**src/rtl/press_count_display.sv**
```systemverilog
// Two-digit BCD up/down press counter with active-low 7-segment outputs.
// Optional wrap or saturation; the display blanks for a fixed window after a wrap.
module press_count_display #(
  parameter int MAX_COUNT    = 99,
  parameter int WRAP         = 1,
  parameter int BLINK_CYCLES = 25_000_000,
  parameter int BLANK_LZ     = 1
) (
  input  logic       clk,
  input  logic       rst,
  input  logic       inc_pulse,
  input  logic       dec_pulse,
  input  logic       clr,
  output logic [7:0] count,
  output logic       wrap_evt,
  output logic [0:6] HEX1,
  output logic [0:6] HEX0
);

  localparam int TW =
    (BLINK_CYCLES > 0) ? $clog2(BLINK_CYCLES + 1) : 1;
  localparam logic [TW-1:0] T_LOAD = TW'(BLINK_CYCLES);
  localparam logic [TW-1:0] T_ONE  = TW'(1);
  localparam logic [3:0] MAX_T = 4'(MAX_COUNT / 10);
  localparam logic [3:0] MAX_U = 4'(MAX_COUNT % 10);
  localparam logic [7:0] MAX_BCD = {MAX_T, MAX_U};
  localparam logic BLINK_EN = (BLINK_CYCLES > 0);
  localparam logic WRAP_EN  = (WRAP != 0);
  localparam logic LZ_EN    = (BLANK_LZ != 0);
  localparam logic [0:6] SEG_OFF = 7'b1111111;

  typedef enum logic {
    SHOW,
    DARK
  } blink_t;

  blink_t        state;
  logic [TW-1:0] timer;

  logic [3:0] tens;
  logic [3:0] units;
  logic [7:0] cnt_inc;
  logic [7:0] cnt_dec;
  logic       step_up;
  logic       step_dn;
  logic       at_max;
  logic       at_min;
  logic       wrap_hit;

  assign tens    = count[7:4];
  assign units   = count[3:0];
  assign step_up = inc_pulse & ~dec_pulse;
  assign step_dn = dec_pulse & ~inc_pulse;
  assign at_max  = (count == MAX_BCD);
  assign at_min  = (count == 8'h00);
  assign wrap_hit = WRAP_EN &
    ((step_up & at_max) | (step_dn & at_min));

  always_comb begin
    cnt_inc = {tens, units + 4'd1};
    cnt_dec = {tens, units - 4'd1};
    if (units == 4'd9)
      cnt_inc = {tens + 4'd1, 4'd0};
    if (units == 4'd0)
      cnt_dec = {tens - 4'd1, 4'd9};
  end

  always_ff @(posedge clk) begin
    if (rst || clr) begin
      count    <= 8'h00;
      wrap_evt <= 1'b0;
      state    <= SHOW;
      timer    <= '0;
    end else begin
      wrap_evt <= wrap_hit;
      if (step_up) begin
        if (!at_max)
          count <= cnt_inc;
        else if (WRAP_EN)
          count <= 8'h00;
      end
      if (step_dn) begin
        if (!at_min)
          count <= cnt_dec;
        else if (WRAP_EN)
          count <= MAX_BCD;
      end
      // A wrap during DARK restarts the window
      if (wrap_hit && BLINK_EN) begin
        state <= DARK;
        timer <= T_LOAD;
      end else if (state == DARK) begin
        if (timer == T_ONE) begin
          state <= SHOW;
          timer <= '0;
        end else begin
          timer <= timer - T_ONE;
        end
      end
    end
  end

  function automatic logic [0:6] seg7(
    input logic [3:0] d
  );
    logic [0:6] s;
    case (d)
      4'd0:    s = 7'b0000001;
      4'd1:    s = 7'b1001111;
      4'd2:    s = 7'b0010010;
      4'd3:    s = 7'b0000110;
      4'd4:    s = 7'b1001100;
      4'd5:    s = 7'b0100100;
      4'd6:    s = 7'b0100000;
      4'd7:    s = 7'b0001111;
      4'd8:    s = 7'b0000000;
      4'd9:    s = 7'b0000100;
      default: s = SEG_OFF;
    endcase
    return s;
  endfunction

  always_comb begin
    HEX0 = seg7(units);
    HEX1 = seg7(tens);
    if (LZ_EN && tens == 4'd0)
      HEX1 = SEG_OFF;
    if (state == DARK) begin
      HEX0 = SEG_OFF;
      HEX1 = SEG_OFF;
    end
  end

endmodule

```
**config.mk**
```make
export PLATFORM = ihp-sg13g2
export DESIGN_NAME = press_count_display
export DESIGN_NICKNAME = d
export VERILOG_FILES = /design/src/rtl/press_count_display.sv
export SDC_FILE = /design/constraint.sdc
export NUM_CORES = 1
export LEC_CHECK = 0
export ABC_AREA = 1
export BUFFER_PORTS_ARGS = -buffer_cell sg13g2_buf_2
export CORE_ASPECT_RATIO = 0.9
export CORE_UTILIZATION = 53
export DETAILED_ROUTE_END_ITERATION = 6
export PLACE_DENSITY_LB_ADDON = 0.25
export SLEW_MARGIN = 20
export SYNTH_ARGS = -nofsm -noshare
export SYNTH_HDL_FRONTEND = slang
export SYNTH_SLANG_ARGS = --single-unit
export TNS_END_PERCENT = 20
```
**constraint.sdc**
```tcl
create_clock -name clk -period 1.2 [get_ports clk]
set_input_delay 0.24 -clock clk [delete_from_list [all_inputs] [get_ports clk]]
set_output_delay 0.24 -clock clk [all_outputs]
set_load 0.01 [all_outputs]
```
**ihp-sg13g2_excerpts/config.mk**
```make
# Some lines of ihp-sg13g2/config.mk
# A value set with ?= is a default, which the design's own settings replace.
export DONT_USE_CELLS += \
sg13g2_lgcp_1 \
sg13g2_sighold \
sg13g2_slgcp_1 \
sg13g2_dfrbp_2
export IO_PLACER_V ?= Metal2
export IO_PLACER_H ?= Metal3
export CORE_MARGIN ?= 17.5
export PLACE_DENSITY ?= 0.65
export MIN_ROUTING_LAYER    ?= Metal2
export MAX_ROUTING_LAYER    ?= Metal5
```
**ihp-sg13g2_excerpts/tech.lef**
```lef
# Some lines of ihp-sg13g2/lef/sg13g2_tech.lef
LAYER Metal2
  TYPE ROUTING ;
  DIRECTION VERTICAL ;
  PITCH 0.48 ;
  WIDTH 0.20 ;
END Metal2
LAYER Metal3
  TYPE ROUTING ;
  DIRECTION HORIZONTAL ;
  PITCH 0.42 ;
  WIDTH 0.20 ;
END Metal3
LAYER Metal4
  TYPE ROUTING ;
  DIRECTION VERTICAL ;
  PITCH 0.48 ;
  WIDTH 0.20 ;
END Metal4
LAYER Metal5
  TYPE ROUTING ;
  DIRECTION HORIZONTAL ;
  PITCH 0.42 ;
  WIDTH 0.20 ;
END Metal5
# Some lines of ihp-sg13g2/lef/sg13g2_stdcell.lef
SITE CoreSite
  CLASS CORE ;
  SIZE 0.48 BY 3.78 ;
END CoreSite
```
**ihp-sg13g2_excerpts/setRC.tcl**
```tcl
# Some lines of ihp-sg13g2/setRC.tcl
# Resistance in kohm and capacitance in pF, per um of wire. Final timing uses extracted values instead.
set_layer_rc -layer Metal2 -resistance 2.53519E-03 -capacitance 1.69121E-04
set_layer_rc -layer Metal3 -resistance 1.54329E-03 -capacitance 1.82832E-04
set_layer_rc -layer Metal4 -resistance 6.31424E-04 -capacitance 1.66454E-04
set_layer_rc -layer Metal5 -resistance 6.84051E-04 -capacitance 8.57431E-05
set_wire_rc -signal -resistance 2.07259E-03 -capacitance 1.73072E-04
set_wire_rc -clock -resistance 2.48603E-03 -capacitance 1.44812E-04
```
**ihp-sg13g2_excerpts/cells.lib**
```liberty
/* Parts of the Liberty data used for synthesis and timing (excerpt, values as in the source). It
   holds, for a selection of cell families, the type with the most total area after synthesis (run
   1). It also covers part of the worst setup path after layout (run 1). Delay tables are given for
   some arcs of that path. The other tables are samples, cut to their first index points. Everything
   else is left out. */
/* ihp-sg13g2/lib/sg13g2_stdcell_typ_1p20V_25C.lib */
library (sg13g2_stdcell_typ_1p20V_25C) {
  delay_model : table_lookup;
  capacitive_load_unit (1,pf);
  leakage_power_unit : "1pW";
  time_unit : "1ns";
  voltage_unit : "1V";
  nom_temperature : 25;
  nom_voltage : 1.2;
  operating_conditions (sg13g2_stdcell_typ_1p20V_25C) {
    process : 1;
    temperature : 25;
    voltage : 1.2;
  }
  lu_table_template (TIMING_DELAY_7x7ds1) {
    variable_1 : input_net_transition;
    variable_2 : total_output_net_capacitance;
  }
  power_lut_template (passive_POWER_7x1ds1) {
    variable_1 : input_transition_time;
  }
  cell (sg13g2_a21oi_1) {
    area : 9.072;
    cell_leakage_power : 114.477;
    pin (Y) {
      direction : "output";
      function : "!((A1*A2)+B1)";
      max_capacitance : 0.3;
    }
    pin (A1) {
      direction : "input";
      capacitance : 0.00301392;
    }
    pin (A2) {
      direction : "input";
      capacitance : 0.00304949;
    }
    pin (B1) {
      direction : "input";
      capacitance : 0.00287829;
    }
  }
  cell (sg13g2_dfrbpq_1) {
    area : 48.9888;
    cell_leakage_power : 510.516;
    pin (Q) {
      direction : "output";
      function : "IQ";
      max_capacitance : 0.3;
    }
    pin (CLK) {
      direction : "input";
      capacitance : 0.00276968;
      internal_power () {
        rise_power (passive_POWER_7x1ds1) {
          index_1 ("0.0186, 0.0966");
          values ( \
            "0.0110468, 0.0106605" \
          );
        }
      }
    }
    pin (D) {
      direction : "input";
      capacitance : 0.00141962;
    }
    pin (RESET_B) {
      direction : "input";
      capacitance : 0.00508666;
    }
    ff (IQ,IQN) {
      clear : "RESET_B'";
      clocked_on : "CLK";
      next_state : "D";
    }
  }
  cell (sg13g2_inv_1) {
    area : 5.4432;
    cell_leakage_power : 63.0032;
    pin (Y) {
      direction : "output";
      function : "!(A)";
      max_capacitance : 0.3;
    }
    pin (A) {
      direction : "input";
      capacitance : 0.00286745;
    }
  }
  cell (sg13g2_nand2_1) {
    area : 7.2576;
    cell_leakage_power : 81.2456;
    pin (Y) {
      direction : "output";
      function : "!(A*B)";
      max_capacitance : 0.3;
    }
    pin (A) {
      direction : "input";
      capacitance : 0.00288593;
    }
    pin (B) {
      direction : "input";
      capacitance : 0.00297812;
    }
  }
  cell (sg13g2_nand3_1) {
    area : 9.072;
    pin (Y) {
      direction : "output";
      function : "!(A*B*C)";
      max_capacitance : 0.3;
      timing () {
        related_pin : "B";
        timing_sense : negative_unate;
        timing_type : combinational;
        cell_fall (TIMING_DELAY_7x7ds1) {
          index_1 ("0.0186, 0.0966, 0.174, 0.3294, 0.6408, 1.263, 2.5074");
          index_2 ("0.001, 0.0234, 0.039, 0.0648, 0.108, 0.18, 0.3");
          values ( \
            "0.0533148, 0.188643, 0.281644, 0.435409, 0.692412, 1.12095, 1.83511", \
            "0.0793009, 0.223065, 0.316535, 0.470481, 0.727995, 1.15692, 1.87092", \
            "0.0964369, 0.254611, 0.349713, 0.504202, 0.761771, 1.19054, 1.9057", \
            "0.119542, 0.308527, 0.411013, 0.569884, 0.82877, 1.25777, 1.97299", \
            "0.151558, 0.395689, 0.514605, 0.689952, 0.960926, 1.39386, 2.10871", \
            "0.19783, 0.52577, 0.675432, 0.886294, 1.19177, 1.65365, 2.38264", \
            "0.268195, 0.709684, 0.911292, 1.18024, 1.55747, 2.09096, 2.88425" \
          );
        }
      }
    }
    pin (A) {
      direction : "input";
      capacitance : 0.00287977;
    }
    pin (B) {
      direction : "input";
      capacitance : 0.00300949;
    }
    pin (C) {
      direction : "input";
      capacitance : 0.00297917;
    }
  }
  cell (sg13g2_nor2_1) {
    area : 7.2576;
    cell_leakage_power : 82.9235;
    pin (Y) {
      direction : "output";
      function : "!(A+B)";
      max_capacitance : 0.3;
    }
    pin (A) {
      direction : "input";
      capacitance : 0.00304068;
    }
    pin (B) {
      direction : "input";
      capacitance : 0.00291906;
    }
  }
  cell (sg13g2_nor2_2) {
    area : 10.8864;
    pin (Y) {
      direction : "output";
      function : "!(A+B)";
      max_capacitance : 0.3;
      timing () {
        related_pin : "B";
        timing_sense : negative_unate;
        timing_type : combinational;
        cell_fall (TIMING_DELAY_7x7ds1) {
          index_1 ("0.0186, 0.0966, 0.174, 0.3294, 0.6408, 1.263, 2.5074");
          index_2 ("0.001, 0.0234, 0.039, 0.0648, 0.108, 0.18, 0.3");
          values ( \
            "0.0197571, 0.0476104, 0.0650549, 0.0937577, 0.141823, 0.221673, 0.354802", \
            "0.0386333, 0.0870498, 0.10944, 0.141944, 0.191559, 0.271936, 0.405015", \
            "0.0485818, 0.112864, 0.141504, 0.180362, 0.23623, 0.320312, 0.454285", \
            "0.060578, 0.150354, 0.188545, 0.239802, 0.308881, 0.40617, 0.549165", \
            "0.0757694, 0.202549, 0.257308, 0.327136, 0.420615, 0.5438, 0.714947", \
            "0.0931214, 0.270547, 0.349765, 0.451501, 0.580804, 0.751288, 0.973879", \
            "0.108972, 0.352664, 0.46555, 0.612956, 0.803258, 1.04346, 1.35258" \
          );
        }
      }
    }
    pin (A) {
      direction : "input";
      capacitance : 0.00580332;
    }
    pin (B) {
      direction : "input";
      capacitance : 0.00560432;
    }
  }
}
```
# --- Yosys cells after proc, flatten, opt, wreduce, memory -nomap -nowiden ---
# Memory sizes are Yosys's and may differ from the RTL's. A register that Yosys moved wholly into a read port is not among the register bits.
# Cells that the tools add are included.
word_totals:
  word_cells: 52
  memories: 2
  output_inout_bits: 23
  mem_bits_ro: 224
  input_bits: 5
  regBits: 35
memory_table:
  columns: ["name", "depth", "word_bits", "read_ports", "rd_clocked_by_memory_dff", "write_ports", "line", "text"]
  rows:
  - ["(no name shown)", 16, 7, 1, 1, 0, "107", "case (d)"]
  - ["(no name shown)", 16, 7, 1, 1, 0, "107", null]
op_classes:
  add_sub_neg: 5
  n_mux: 19
  eq_ne: 4
  n_reduce_logical: 9
  n_bitwise: 7
ops:
  columns: ["cell", "count"]
  rows:
  - ["$mux 25", 3]
  - ["$mux 8", 6]
  - ["$eq 25x1->1 const B", 1]
  - ["$sub 25x1->25 const B", 1]
  - ["$mux 7", 3]
  - ["$mux 4", 4]
  - ["$add 4x1->4 const B", 2]
  - ["$eq 8x8->1 const B", 1]
  - ["$logic_not 4->1", 2]
  - ["$logic_not 8->1", 1]
  - ["$sub 4x1->4 const B", 2]
  - ["$and 1x1->1", 4]
  - ["$eq 4x4->1 const B", 1]
  - ["$reduce_bool 2->1", 2]
  - ["$mux 1", 3]
  - ["$ne 3x1->1 const B", 1]
  - ["$reduce_and 3->1", 1]
  - ["$reduce_bool 3->1", 1]
  - ["$not 1->1", 2]
  - ["$reduce_or 2->1", 1]
  - ["$logic_or 1x1->1", 1]
  - ["$or 1x1->1", 1]

# --- Depth between registers and ports, before layout ---
# Gate-level depths: netlist (run 1).
depth:
  depth_word: 7
  ltp_mapped: 13
  depth_no_buf: 13

# --- Least setup slack after synthesis (run 1) ---
# No wires, ideal clock.
synth_timing:
  path_kind: "reg2reg"
  startpoint: "register count[1]"
  endpoint: "register (tool-made name)"
  synth_period_minus_slack_ps: 1181
  setup_ps: 127
  path_slack_ps: 19
  t_arrival_ps: 1054
  required_time_ps: 1073
  stages_incl_launch_ff: 9
  path_buffers: 0
  cell_sequence: "dfrbpq_1 -> nor2_2 -> nand3_1 -> nor2_2 -> nor2_2 -> o21ai_1 -> nand2_1 -> nand2_2 -> nand3_1"
synth_lines:
  columns: ["item", "line", "text"]
  rows:
  - ["start: declaration", "14", "output logic [7:0] count,"]
  - ["start signal: assignment", "78", "count <= cnt_inc;"]
  - ["start signal: assignment", "84", "count <= cnt_dec;"]

# --- Use of the excerpt's cells after synthesis (run 1) ---
synth_cell_usage:
  columns: ["cell_type", "count", "area_um2"]
  rows:
  - ["dfrbpq_1", 49, 2400.5]
  - ["nand2_1", 82, 595.1]
  - ["nor2_1", 46, 333.8]
  - ["a21oi_1", 34, 308.4]
  - ["inv_1", 50, 272.2]
  - ["nand3_1", 26, 235.9]
  - ["nor2_2", 8, 87.1]
  - ["other types (17)", 75, 758.4]
  - ["all cells", 370, 4991.4]

# --- Slew, load and delay along the final worst setup path (run 1) ---
# Extracted parasitics: loads include the wires, and delays are computed at the effective capacitance, not at the whole load.
layout_launch:
  path_kind: "reg2reg"
  launch_clk_at_ns: 0.2254
layout_path_arcs:
  columns: ["cell_type", "pins", "edges", "wire_delay_in_ns", "input_transition_ns", "output_load_pF", "arc_delay_ns"]
  rows:
  - ["dfrbpq_2", "CLK->Q", "rise->rise", 0.0000, 0.0476, 0.0184, 0.2086]
  - ["nor2_2", "B->Y", "rise->fall", 0.0005, 0.0500, 0.0115, 0.0442]
  - ["buf_1", "A->X", "fall->fall", 0.0001, 0.0310, 0.0073, 0.0735]
  - ["buf_1", "A->X", "fall->fall", 0.0001, 0.0320, 0.0121, 0.0857]
  - ["nand2b_1", "A_N->Y", "fall->fall", 0.0002, 0.0462, 0.0175, 0.1448]
  - ["nor3_1", "A->Y", "fall->rise", 0.0002, 0.1154, 0.0099, 0.1863]
  - ["nor2_2", "B->Y", "rise->fall", 0.0002, 0.1715, 0.0083, 0.0690]
  - ["nand2_2", "A->Y", "fall->rise", 0.0001, 0.0468, 0.0137, 0.0479]
  - ["nand2_2", "A->Y", "rise->fall", 0.0002, 0.0526, 0.0226, 0.0883]
  - ["nand2_2", "A->Y", "fall->rise", 0.0003, 0.0809, 0.0156, 0.0624]
  - ["nand2_2", "A->Y", "rise->fall", 0.0003, 0.0607, 0.0127, 0.0676]
  - ["nand2_2", "B->Y", "fall->rise", 0.0000, 0.0544, 0.0137, 0.0563]
  - ["nand3_1", "B->Y", "rise->fall", 0.0001, 0.0456, 0.0040, 0.0810]
layout_path_end:
  t_arrival_ns: 1.4433
  required_time_ns: 1.3065
  path_slack_ns: -0.1367

==> flow_summary.toml, run 1 <==
[run_status]
outcome = "complete, but fails checks"
failed_checks = "setup timing"

[final_layout]
final_common_cell = "buf_1"
area_growth_pct = 33.0
seqCellArea_um2 = 2420
drive_gt1_share_pct = 21.3
finalNetCount = 553
fillers = 422
n_antenna_cell = 0
layout_common_cells = "buf_1, nand2_1, inv_1"
multiInputGateArea_um2 = 2420

[synthesis]
synth_area_per_cell_um2 = 13.5
synth-seq-cells = 49
yosysSeqAreaShare_pct = 48.1
synth_cells = 370
synthesis.area_um2 = 4990
netlist-cell-type-count = 24
yosysWarnings = 1

[worst_setup_path]
slowest_delay_ps = 210
r2r_slack_ps = -140
cp_top_family = "simple AND/OR/NAND/NOR gates"
critPathMaxFanout = 3
path_cells = "nor2_2 > buf_1 > buf_1 > nand2b_1 > nor3_1 > nor2_2 > nand2_2 > nand2_2 > nand2_2 > nand2_2 > nand2_2 > nand3_1"
r2r_start = "count[5]"
worst-path-buf-inv = 2
cp.arrival_ps = 1440
slowest_stage = "dfrbpq_2"
crit_type = "reg -> reg"
setup.worst_path.start = "count[5]"
crit_top_cell = "nand2_2"
cp-end-kind = "register"
reg2reg_depth = 12
startpoint_type = "register"
crit_required_ps = 1310
cp.depth = 12

[sta]
setup_viol = 12
max_freq_mhz = 748
timing.final.ws_setup_ps = -137
fanout_violations = 0
maxSlewViolCount = 0
layout_min_cycle_time_ps = 1340
rsz0062_at_grt = "true"
finalHoldViolCount = 0
skew_ps = 7.30
slew_headroom_pct = 93.2
period_share_pct = 111
final.setup.tns_ps = -732
tightest_slew_ps = 172

[clock_network]
htreeDepth = 3
cts_tree = "done"
root_buffer = "buf_4"
clk_pin_slew_ps = 50
clk_latency_ps = 230
cts.sinks = 49
clock_path_buffers = 2
cts_buffers = 9

[global_route]
grt_pass1_vias = 2761
grt_usage_pct = 7.57
grt_max_degree = 9
grt_overflow = 0
grt_pass1_wl_um = 15400
antenna_found_initial = 0

[power]
cellLeakagePower_nw = 173
pwr_density_cell_nw_per_um2 = 522
max-vdd-ir-drop_mv = 5.29
p_total_w = 0.00347

[route]
vias = 2797
dr_wl_metal4_um = 550
drc_errors = 0
wl_per_cell_um = 17.4
dr.pass1.iters = 4
vias_per_cell = 5.06
wirelength_um = 9600
postRouteAntennaNets = 0
first_iter_violations = 188
wl_metal3_um = 3680
metal2Wirelength_um = 5350

[die]
taps = 0
core_area_um2 = 8850
die_h_um = 127
rows = 23
start_util_pct = 56.4
dieArea_um2 = 17400
die_width_um = 137
ios = 28

[place]
io_buffers = 27
place_ws_ps = -119
dpl.hpwl_um = 6930
globalplace.congestion = 0.500

[min_path]
hp-class = "reg -> reg"

[flow_run]
maxCapViolCount = 0
[stage by stage]
step / std cells / util, % / instance area, um^2 / hold slack, ps
floorplan: 418 / - / 5340 / 274
global placement: 518 / 69.4 / 6140 / 287
detailed placement: 518 / 69.4 / 6140 / 292
CTS: 541 / 72.8 / 6440 / 306
global route: 553 / 75.1 / 6640 / 332
finish: 553 / 75.1 / 6640 / 305
[cell usage after synthesis]
master | n | area (um^2)
nor2b_2 | 1 | 12.7
inv_2 | 2 | 14.5
nor2b_1 | 1 | 9.07
nand4_1 | 4 | 43.5
a21oi_2 | 1 | 14.5
nand3_1 | 26 | 236
xnor2_1 | 6 | 87.1
buf_2 | 1 | 9.07
dfrbpq_1 | 49 | 2400
inv_1 | 50 | 272
nor2_1 | 46 | 334
tiehi | 1 | 7.26
o21ai_1 | 9 | 81.6
a21oi_1 | 34 | 308
nand2_2 | 6 | 65.3
a21o_1 | 2 | 25.4
nor4_1 | 3 | 32.7
nand2b_1 | 24 | 218
or2_1 | 2 | 18.1
nor3_1 | 6 | 54.4
buf_1 | 2 | 14.5
nand2_1 | 82 | 595
nor2_2 | 8 | 87.1
nand3b_1 | 4 | 50.8
[worst register-to-register path, stage by stage (launching register included)]
cell      delay, ps
dfrbpq_2        210
nor2_2           40
buf_1            70
buf_1            90
nand2b_1        150
nor3_1          190
nor2_2           70
nand2_2          50
nand2_2          90
nand2_2          60
nand2_2          70
nand2_2          60
nand3_1          80
[cells by family after synthesis]
logic type	Yosys count	share of synthesized area, %
flip-flops	49	48.1
other	1	0.145
buffers and inverters	55	6.22
AND/OR/NAND/NOR	213	35.2
AO/OA/AOI/OAI	46	8.62
XOR/XNOR	6	1.74
[worst min-delay path by stage]
| stage | cells past startpoint | slack (ps) | to | start |
|---|---|---|---|---|
| 2_1_floorplan | 2 | 270 | timer[15] | timer[15] |
| 3_3_place_gp | 2 | 290 | timer[7] | timer[7] |
| 3_5_place_dp | 2 | 290 | timer[7] | timer[7] |
| 4_1_cts | 2 | 310 | timer[7] | timer[7] |
| 5_1_grt | 2 | 330 | timer[17] | timer[17] |
| 6_report | 2 | 310 | timer[17] | timer[17] |
[cell type report]
| cell class | instances | area share (%) |
|---|---|---|
| multi-input cells | 265 | 36.4 |
| clock buffers | 9 | 1.97 |
| repair buffers | 122 | 14.8 |
| clock inverters | 7 | 0.574 |
| flip-flops and latches | 49 | 36.4 |
| inverters | 52 | 4.48 |
| tie cells | 49 | 5.36 |
[layer usage]
metal | vias to the layer above | track usage (%) | part of all wire (%)
Metal1 | 1521 | - | -
Metal2 | 1176 | 20.7 | 56
Metal3 | 98 | 10.9 | 38
Metal4 | 2 | 0.193 | 5.7
Metal5 | - | 0 | 0.23
[report_power, final]
part | internal [W] | switching (W)
sequential | 0.00229 | 0.0000215
clock | 0.000294 | 0.000370
combinational | 0.000204 | 0.000283
total | 0.00279 | 0.000675
[timing repair]
action / CTS / global route
endpoints found under the hold margin: 0 / 0
gates resized for setup: 27 / 32
hold buffers: 0 / 0
endpoints found under the setup margin: 34 / 58
pin swaps: 10 / 23
setup buffers: 8 / 12
Note: power is estimated with default switching activity, not from simulation.
==> inputs of run 2 (changes only) <==
Settings changed: PLACE_DENSITY set to 0.77, PLACE_DENSITY_LB_ADDON 0.25 to unset.
==> run 2 against run 1 <==
Compared with the run above:
- the run still ends with setup timing unresolved
- clock skew down 1.8 ps
- cell count up 1.1%
- worst setup slack better by 30 ps
- largest power group unchanged
- highest routed layer is now Metal4
==> flow_summary.toml, run 2 (synthesized netlist as in run 1, its figures left out) <==
[run_status]
outcome = "complete, but fails checks"
failed_checks = "setup timing"

[sta]
slew_headroom_pct = 92.8
layout_min_cycle_time_ps = 1310
maxSlewViolCount = 0
timing.final.ws_setup_ps = -107
skew_ps = 5.46
final.setup.tns_ps = -769
finalHoldViolCount = 0
tightest_slew_ps = 180
max_freq_mhz = 765
period_share_pct = 109
fanout_violations = 0
setup_viol = 17
rsz0062_at_grt = "true"

[clock_network]
root_buffer = "buf_4"
hold_buffers = 0
cts.sinks = 49
clock_path_buffers = 2
clk_pin_slew_ps = 50
clk_latency_ps = 230
cts_tree = "done"
cts_buffers = 9
htreeDepth = 3

[die]
core_area_um2 = 8850
die_h_um = 127
taps = 0
dieArea_um2 = 17400
die_width_um = 137
rows = 23
ios = 28
start_util_pct = 56.4

[final_layout]
fillers = 405
area_growth_pct = 35.3
final_common_cell = "buf_1"
finalNetCount = 559
n_antenna_cell = 0
drive_gt1_share_pct = 22.9
seqCellArea_um2 = 2410
multiInputGateArea_um2 = 2450
layout_common_cells = "buf_1, nand2_1, inv_1, tiehi, dfrbpq_1"

[power]
switching_share_pct = 19.3
p_clk_share_pct = 18.9
p_switching_w = 0.000671
combPwrFrac_pct = 14.3
p_int_w = 0.00280
cellLeakagePower_nw = 169
pwr-share-seq_pct = 66.8
pwr_density_cell_nw_per_um2 = 513
p_total_w = 0.00347
max-vdd-ir-drop_mv = 5.87

[worst_setup_path]
r2r_slack_ps = -110
setup.worst_path.start = "count[1]"
slowest_stage = "dfrbpq_2"
path_cells = "nor2_2 > buf_1 > nand2_2 > nor2_2 > buf_1 > nor2_2 > buf_1 > nand2_1 > nand3_1 > nand2_2 > nand3_1 > nand3_1"
reg2reg_depth = 12
crit_type = "reg -> reg"
cp-end-kind = "register"
startpoint_type = "register"
crit_required_ps = 1310
cp.arrival_ps = 1420
r2r_start = "count[1]"
critPathMaxFanout = 6
slowest_delay_ps = 200

[min_path]
hp-class = "reg -> reg"

[flow_run]
maxCapViolCount = 0

[route]
postRouteAntennaNets = 0
dr.pass1.iters = 4
vias_per_cell = 5.19
first_iter_violations = 208
vias = 2902
wl_per_cell_um = 17.6
drc_errors = 0
wirelength_um = 9860

[place]
io_buffers = 27
dpl.hpwl_um = 7090
globalplace.congestion = 0.502

[global_route]
grt_pass1_wl_um = 15500
grt_pass1_vias = 2779
antenna_found_initial = 0
grt_usage_pct = 7.62
grt_max_degree = 9
grt_overflow = 0
-- run 2: timing repair --
| action | CTS | global route |
|---|---|---|
| endpoints found under the setup margin | 31 | 58 |
| setup buffers | 11 | 18 |
| gates cloned | 0 | 0 |
| gates resized for setup | 26 | 46 |
| pin swaps | 9 | 29 |
-- run 2: power by group through the flow --
stage	clock network, W	logic (W)	registers (W)
global placement	0	0.000415	0.00234
detailed placement	0	0.000427	0.00234
CTS	0.000675	0.000452	0.00231
global route	0.000728	0.000555	0.00232
floorplan	0	0.000257	0.00234
finish	0.000654	0.000496	0.00232
-- run 2: final cells by class --
| type | instances | share of cell area [%] |
|---|---|---|
| Clock inverter | 7 | 0.564 |
| Timing Repair Buffer | 128 | 15.6 |
| Multi-Input combinational cell | 265 | 36.3 |
| Clock buffer | 9 | 1.93 |
| Sequential cell | 49 | 35.7 |
| Inverter | 52 | 4.57 |
| Tie cell | 49 | 5.27 |
-- run 2: worst min-delay path by stage --
| stage | from | end | slack (ps) | cells after the start |
|---|---|---|---|---|
| CTS | timer[15] | timer[15] | 310 | 2 |
| global placement | timer[15] | timer[15] | 290 | 2 |
| global route | timer[1] | timer[1] | 320 | 2 |
| finish | timer[15] | timer[15] | 310 | 2 |
| floorplan | timer[15] | timer[15] | 270 | 2 |
| detailed placement | timer[15] | timer[15] | 300 | 2 |
-- run 2: routing by layer --
| layer | wire length (um) | vias up | global-route usage, % |
|---|---|---|---|
| Metal1 | - | 1532 | - |
| Metal2 | 5400 | 1253 | 21.2 |
| Metal3 | 3810 | 117 | 10.7 |
| Metal4 | 643 | 0 | 0.138 |
| Metal5 | 0 | - | 0 |
-- run 2: through the flow --
stage / hold WS [ps] / worst slack, ps / instance area, um^2 / instances / utilization [%]
after floorplan: 274 / 18.7 / 5340 / 418 / -
after global placement: 289 / -119 / 6140 / 518 / 69.4
after detailed placement: 296 / -141 / 6140 / 518 / 69.4
after CTS: 312 / -71.7 / 6480 / 544 / 73.2
after global routing: 318 / -206 / 6750 / 559 / 76.3
final: 308 / -107 / 6750 / 559 / 76.3
-- run 2: critical path, delay by kind of cell, from the launching register on --
kind,cells,cell delay [ps]
buf+inv,3,270
simple gates,9,730
flops,1,200
==> inputs of run 3 (changes only) <==
Settings changed: PLACE_DENSITY 0.77 to 0.79.
==> run 3 against run 2 <==
Compared with the run above:
- the flow still finishes with violations (setup timing)
- non-clock buffer count fell by 1
- sequential share of layout area rose by 0.22 points
- largest power group unchanged
- fmax fell by 2.4%
- count of clock-buffer cells in the layout did not move
- highest routed layer unchanged
- cell count fell by 0.18%
==> flow_summary.toml, run 3 (synthesized netlist as in run 1, its figures left out) <==
[run_status]
outcome = "complete, but fails checks"
failed_checks = "setup timing"

[flow_run]
maxCapViolCount = 0

[final_layout]
seqCellArea_um2 = 2420
multiInputGateArea_um2 = 2480
area_growth_pct = 34.9
fillers = 404
finalNetCount = 558
fin_cells = 558
drive_gt1_share_pct = 22.8
layout_common_cells = "buf_1, nand2_1, inv_1"
n_antenna_cell = 0
final_area_um2 = 6730
final_common_cell = "buf_1"

[power]
combPwrFrac_pct = 14.2
switching_share_pct = 19.2
p_switching_w = 0.000666
p_clk_share_pct = 18.8
pwr_density_cell_nw_per_um2 = 514
max-vdd-ir-drop_mv = 4.75
pwr-share-seq_pct = 67.0
p_int_w = 0.00280
cellLeakagePower_nw = 168

[worst_setup_path]
worst-path-buf-inv = 2
startpoint_type = "register"
path_cells = "nor2_2 > buf_1 > nand2_2 > nor2_2 > inv_1 > nand2_2 > nand2_2 > nor2_2 > nor2_2 > nor2_2 > nand3_1 > nand3_1"
crit_type = "reg -> reg"
critPathMaxFanout = 5
crit_top_cell = "nor2_2"
slowest_delay_ps = 210
cp.arrival_ps = 1450
slowest_stage = "dfrbpq_2"
crit_required_ps = 1310
cp_top_family = "simple AND/OR/NAND/NOR gates"
cp-end-kind = "register"

[sta]
rsz0062_at_grt = "true"
setup_viol = 14
period_share_pct = 112
layout_min_cycle_time_ps = 1340
skew_ps = 8.66
maxSlewViolCount = 0
timing.final.ws_setup_ps = -139
tightest_slew_ps = 175
finalHoldViolCount = 0
slew_headroom_pct = 93.0
max_freq_mhz = 747
holdWs_ps = 310
fanout_violations = 0

[route]
vias = 2820
highest-signal-layer = "Metal4"
first_iter_violations = 161
wl_metal3_um = 3570
dr.pass1.iters = 4
drc_errors = 0
postRouteAntennaNets = 0
wirelength_um = 9540
wl_per_cell_um = 17.1
vias_per_cell = 5.05
dr_wl_metal4_um = 226
metal2Wirelength_um = 5740

[global_route]
grt_pass1_wl_um = 14600
grt_overflow = 0
antenna_found_initial = 0
grt_max_degree = 9
grt_usage_pct = 7.22
grt_pass1_vias = 2667

[clock_network]
cts_tree = "done"
clk_pin_slew_ps = 50
cts.sinks = 49
htreeDepth = 3
clock_path_buffers = 2
root_buffer = "buf_4"
cts_buffers = 9
clk_latency_ps = 230

[place]
globalplace.congestion = 0.479
dpl.hpwl_um = 6950
io_buffers = 27
place_area_um2 = 6180
dp.cells = 524
place_ws_ps = -84.4

[die]
die_width_um = 137
die_h_um = 127
ios = 28
start_util_pct = 56.4
rows = 23
dieArea_um2 = 17400
core_area_um2 = 8850
taps = 0

[min_path]
hp-class = "reg -> reg"
## run 3: cell types whose count changed in the layout (fill, tap and decap cells not counted), sizes merged
cell  before  now
buf      137  136
## run 3: worst min-delay path, stage by stage (launching register included)
cell,delay (ps)
dfrbpq_1,190
nand2_1,40
a21oi_1,50
## run 3: area by class of cell
| cell class | count | share of cell area (%) |
|---|---|---|
| clock inverters | 7 | 0.566 |
| clock buffers | 9 | 1.94 |
| flip-flops and latches | 49 | 36.0 |
| inverters | 52 | 4.45 |
| tie cells | 49 | 5.28 |
| multi-input cells | 265 | 36.8 |
| repair buffers | 127 | 15.0 |
## run 3: repair_timing
action                                  in CTS  in global routing
hold buffers                                 0                  0
pin swaps                                   11                 23
endpoints found under the setup margin      40                 57
resized for setup                           25                 48
setup buffers                                8                 13
## run 3: per-layer routing
layer,up-vias,GRT usage (%)
Metal1,1532,-
Metal2,1224,20.1
Metal3,64,10.2
Metal4,0,0.110
Metal5,-,0
## run 3: through the flow
step | util [%] | power [W] | TNS [ps]
finish | 76.1 | 0.00346 | -922
CTS | 73.0 | 0.00343 | -245
global placement | 69.8 | 0.00276 | -422
detailed placement | 69.8 | 0.00277 | -837
global route | 76.1 | 0.00360 | -3670
floorplan | - | 0.00260 | 0
## run 3: path summary, 6_finish.rpt
| check | endpoint | from | slack, ps | cells past startpoint |
|---|---|---|---|---|
| hold / removal | timer[15] | timer[15] | 310 | 2 |
| setup reg to reg | register | count[1] | -140 | 12 |
| hold reg to reg | timer[15] | timer[15] | 310 | 2 |
| setup / recovery | register | count[1] | -140 | 12 |
## run 3: power groups by stage
| stage | Clock [W] | Sequential (W) | Combinational [W] |
|---|---|---|---|
| 2_1_floorplan | 0 | 0.00234 | 0.000257 |
| 3_3_place_gp | 0 | 0.00234 | 0.000418 |
| 3_5_place_dp | 0 | 0.00235 | 0.000426 |
| 4_1_cts | 0.000674 | 0.00232 | 0.000443 |
| 5_1_grt | 0.000734 | 0.00232 | 0.000548 |
| 6_report | 0.000651 | 0.00232 | 0.000492 |
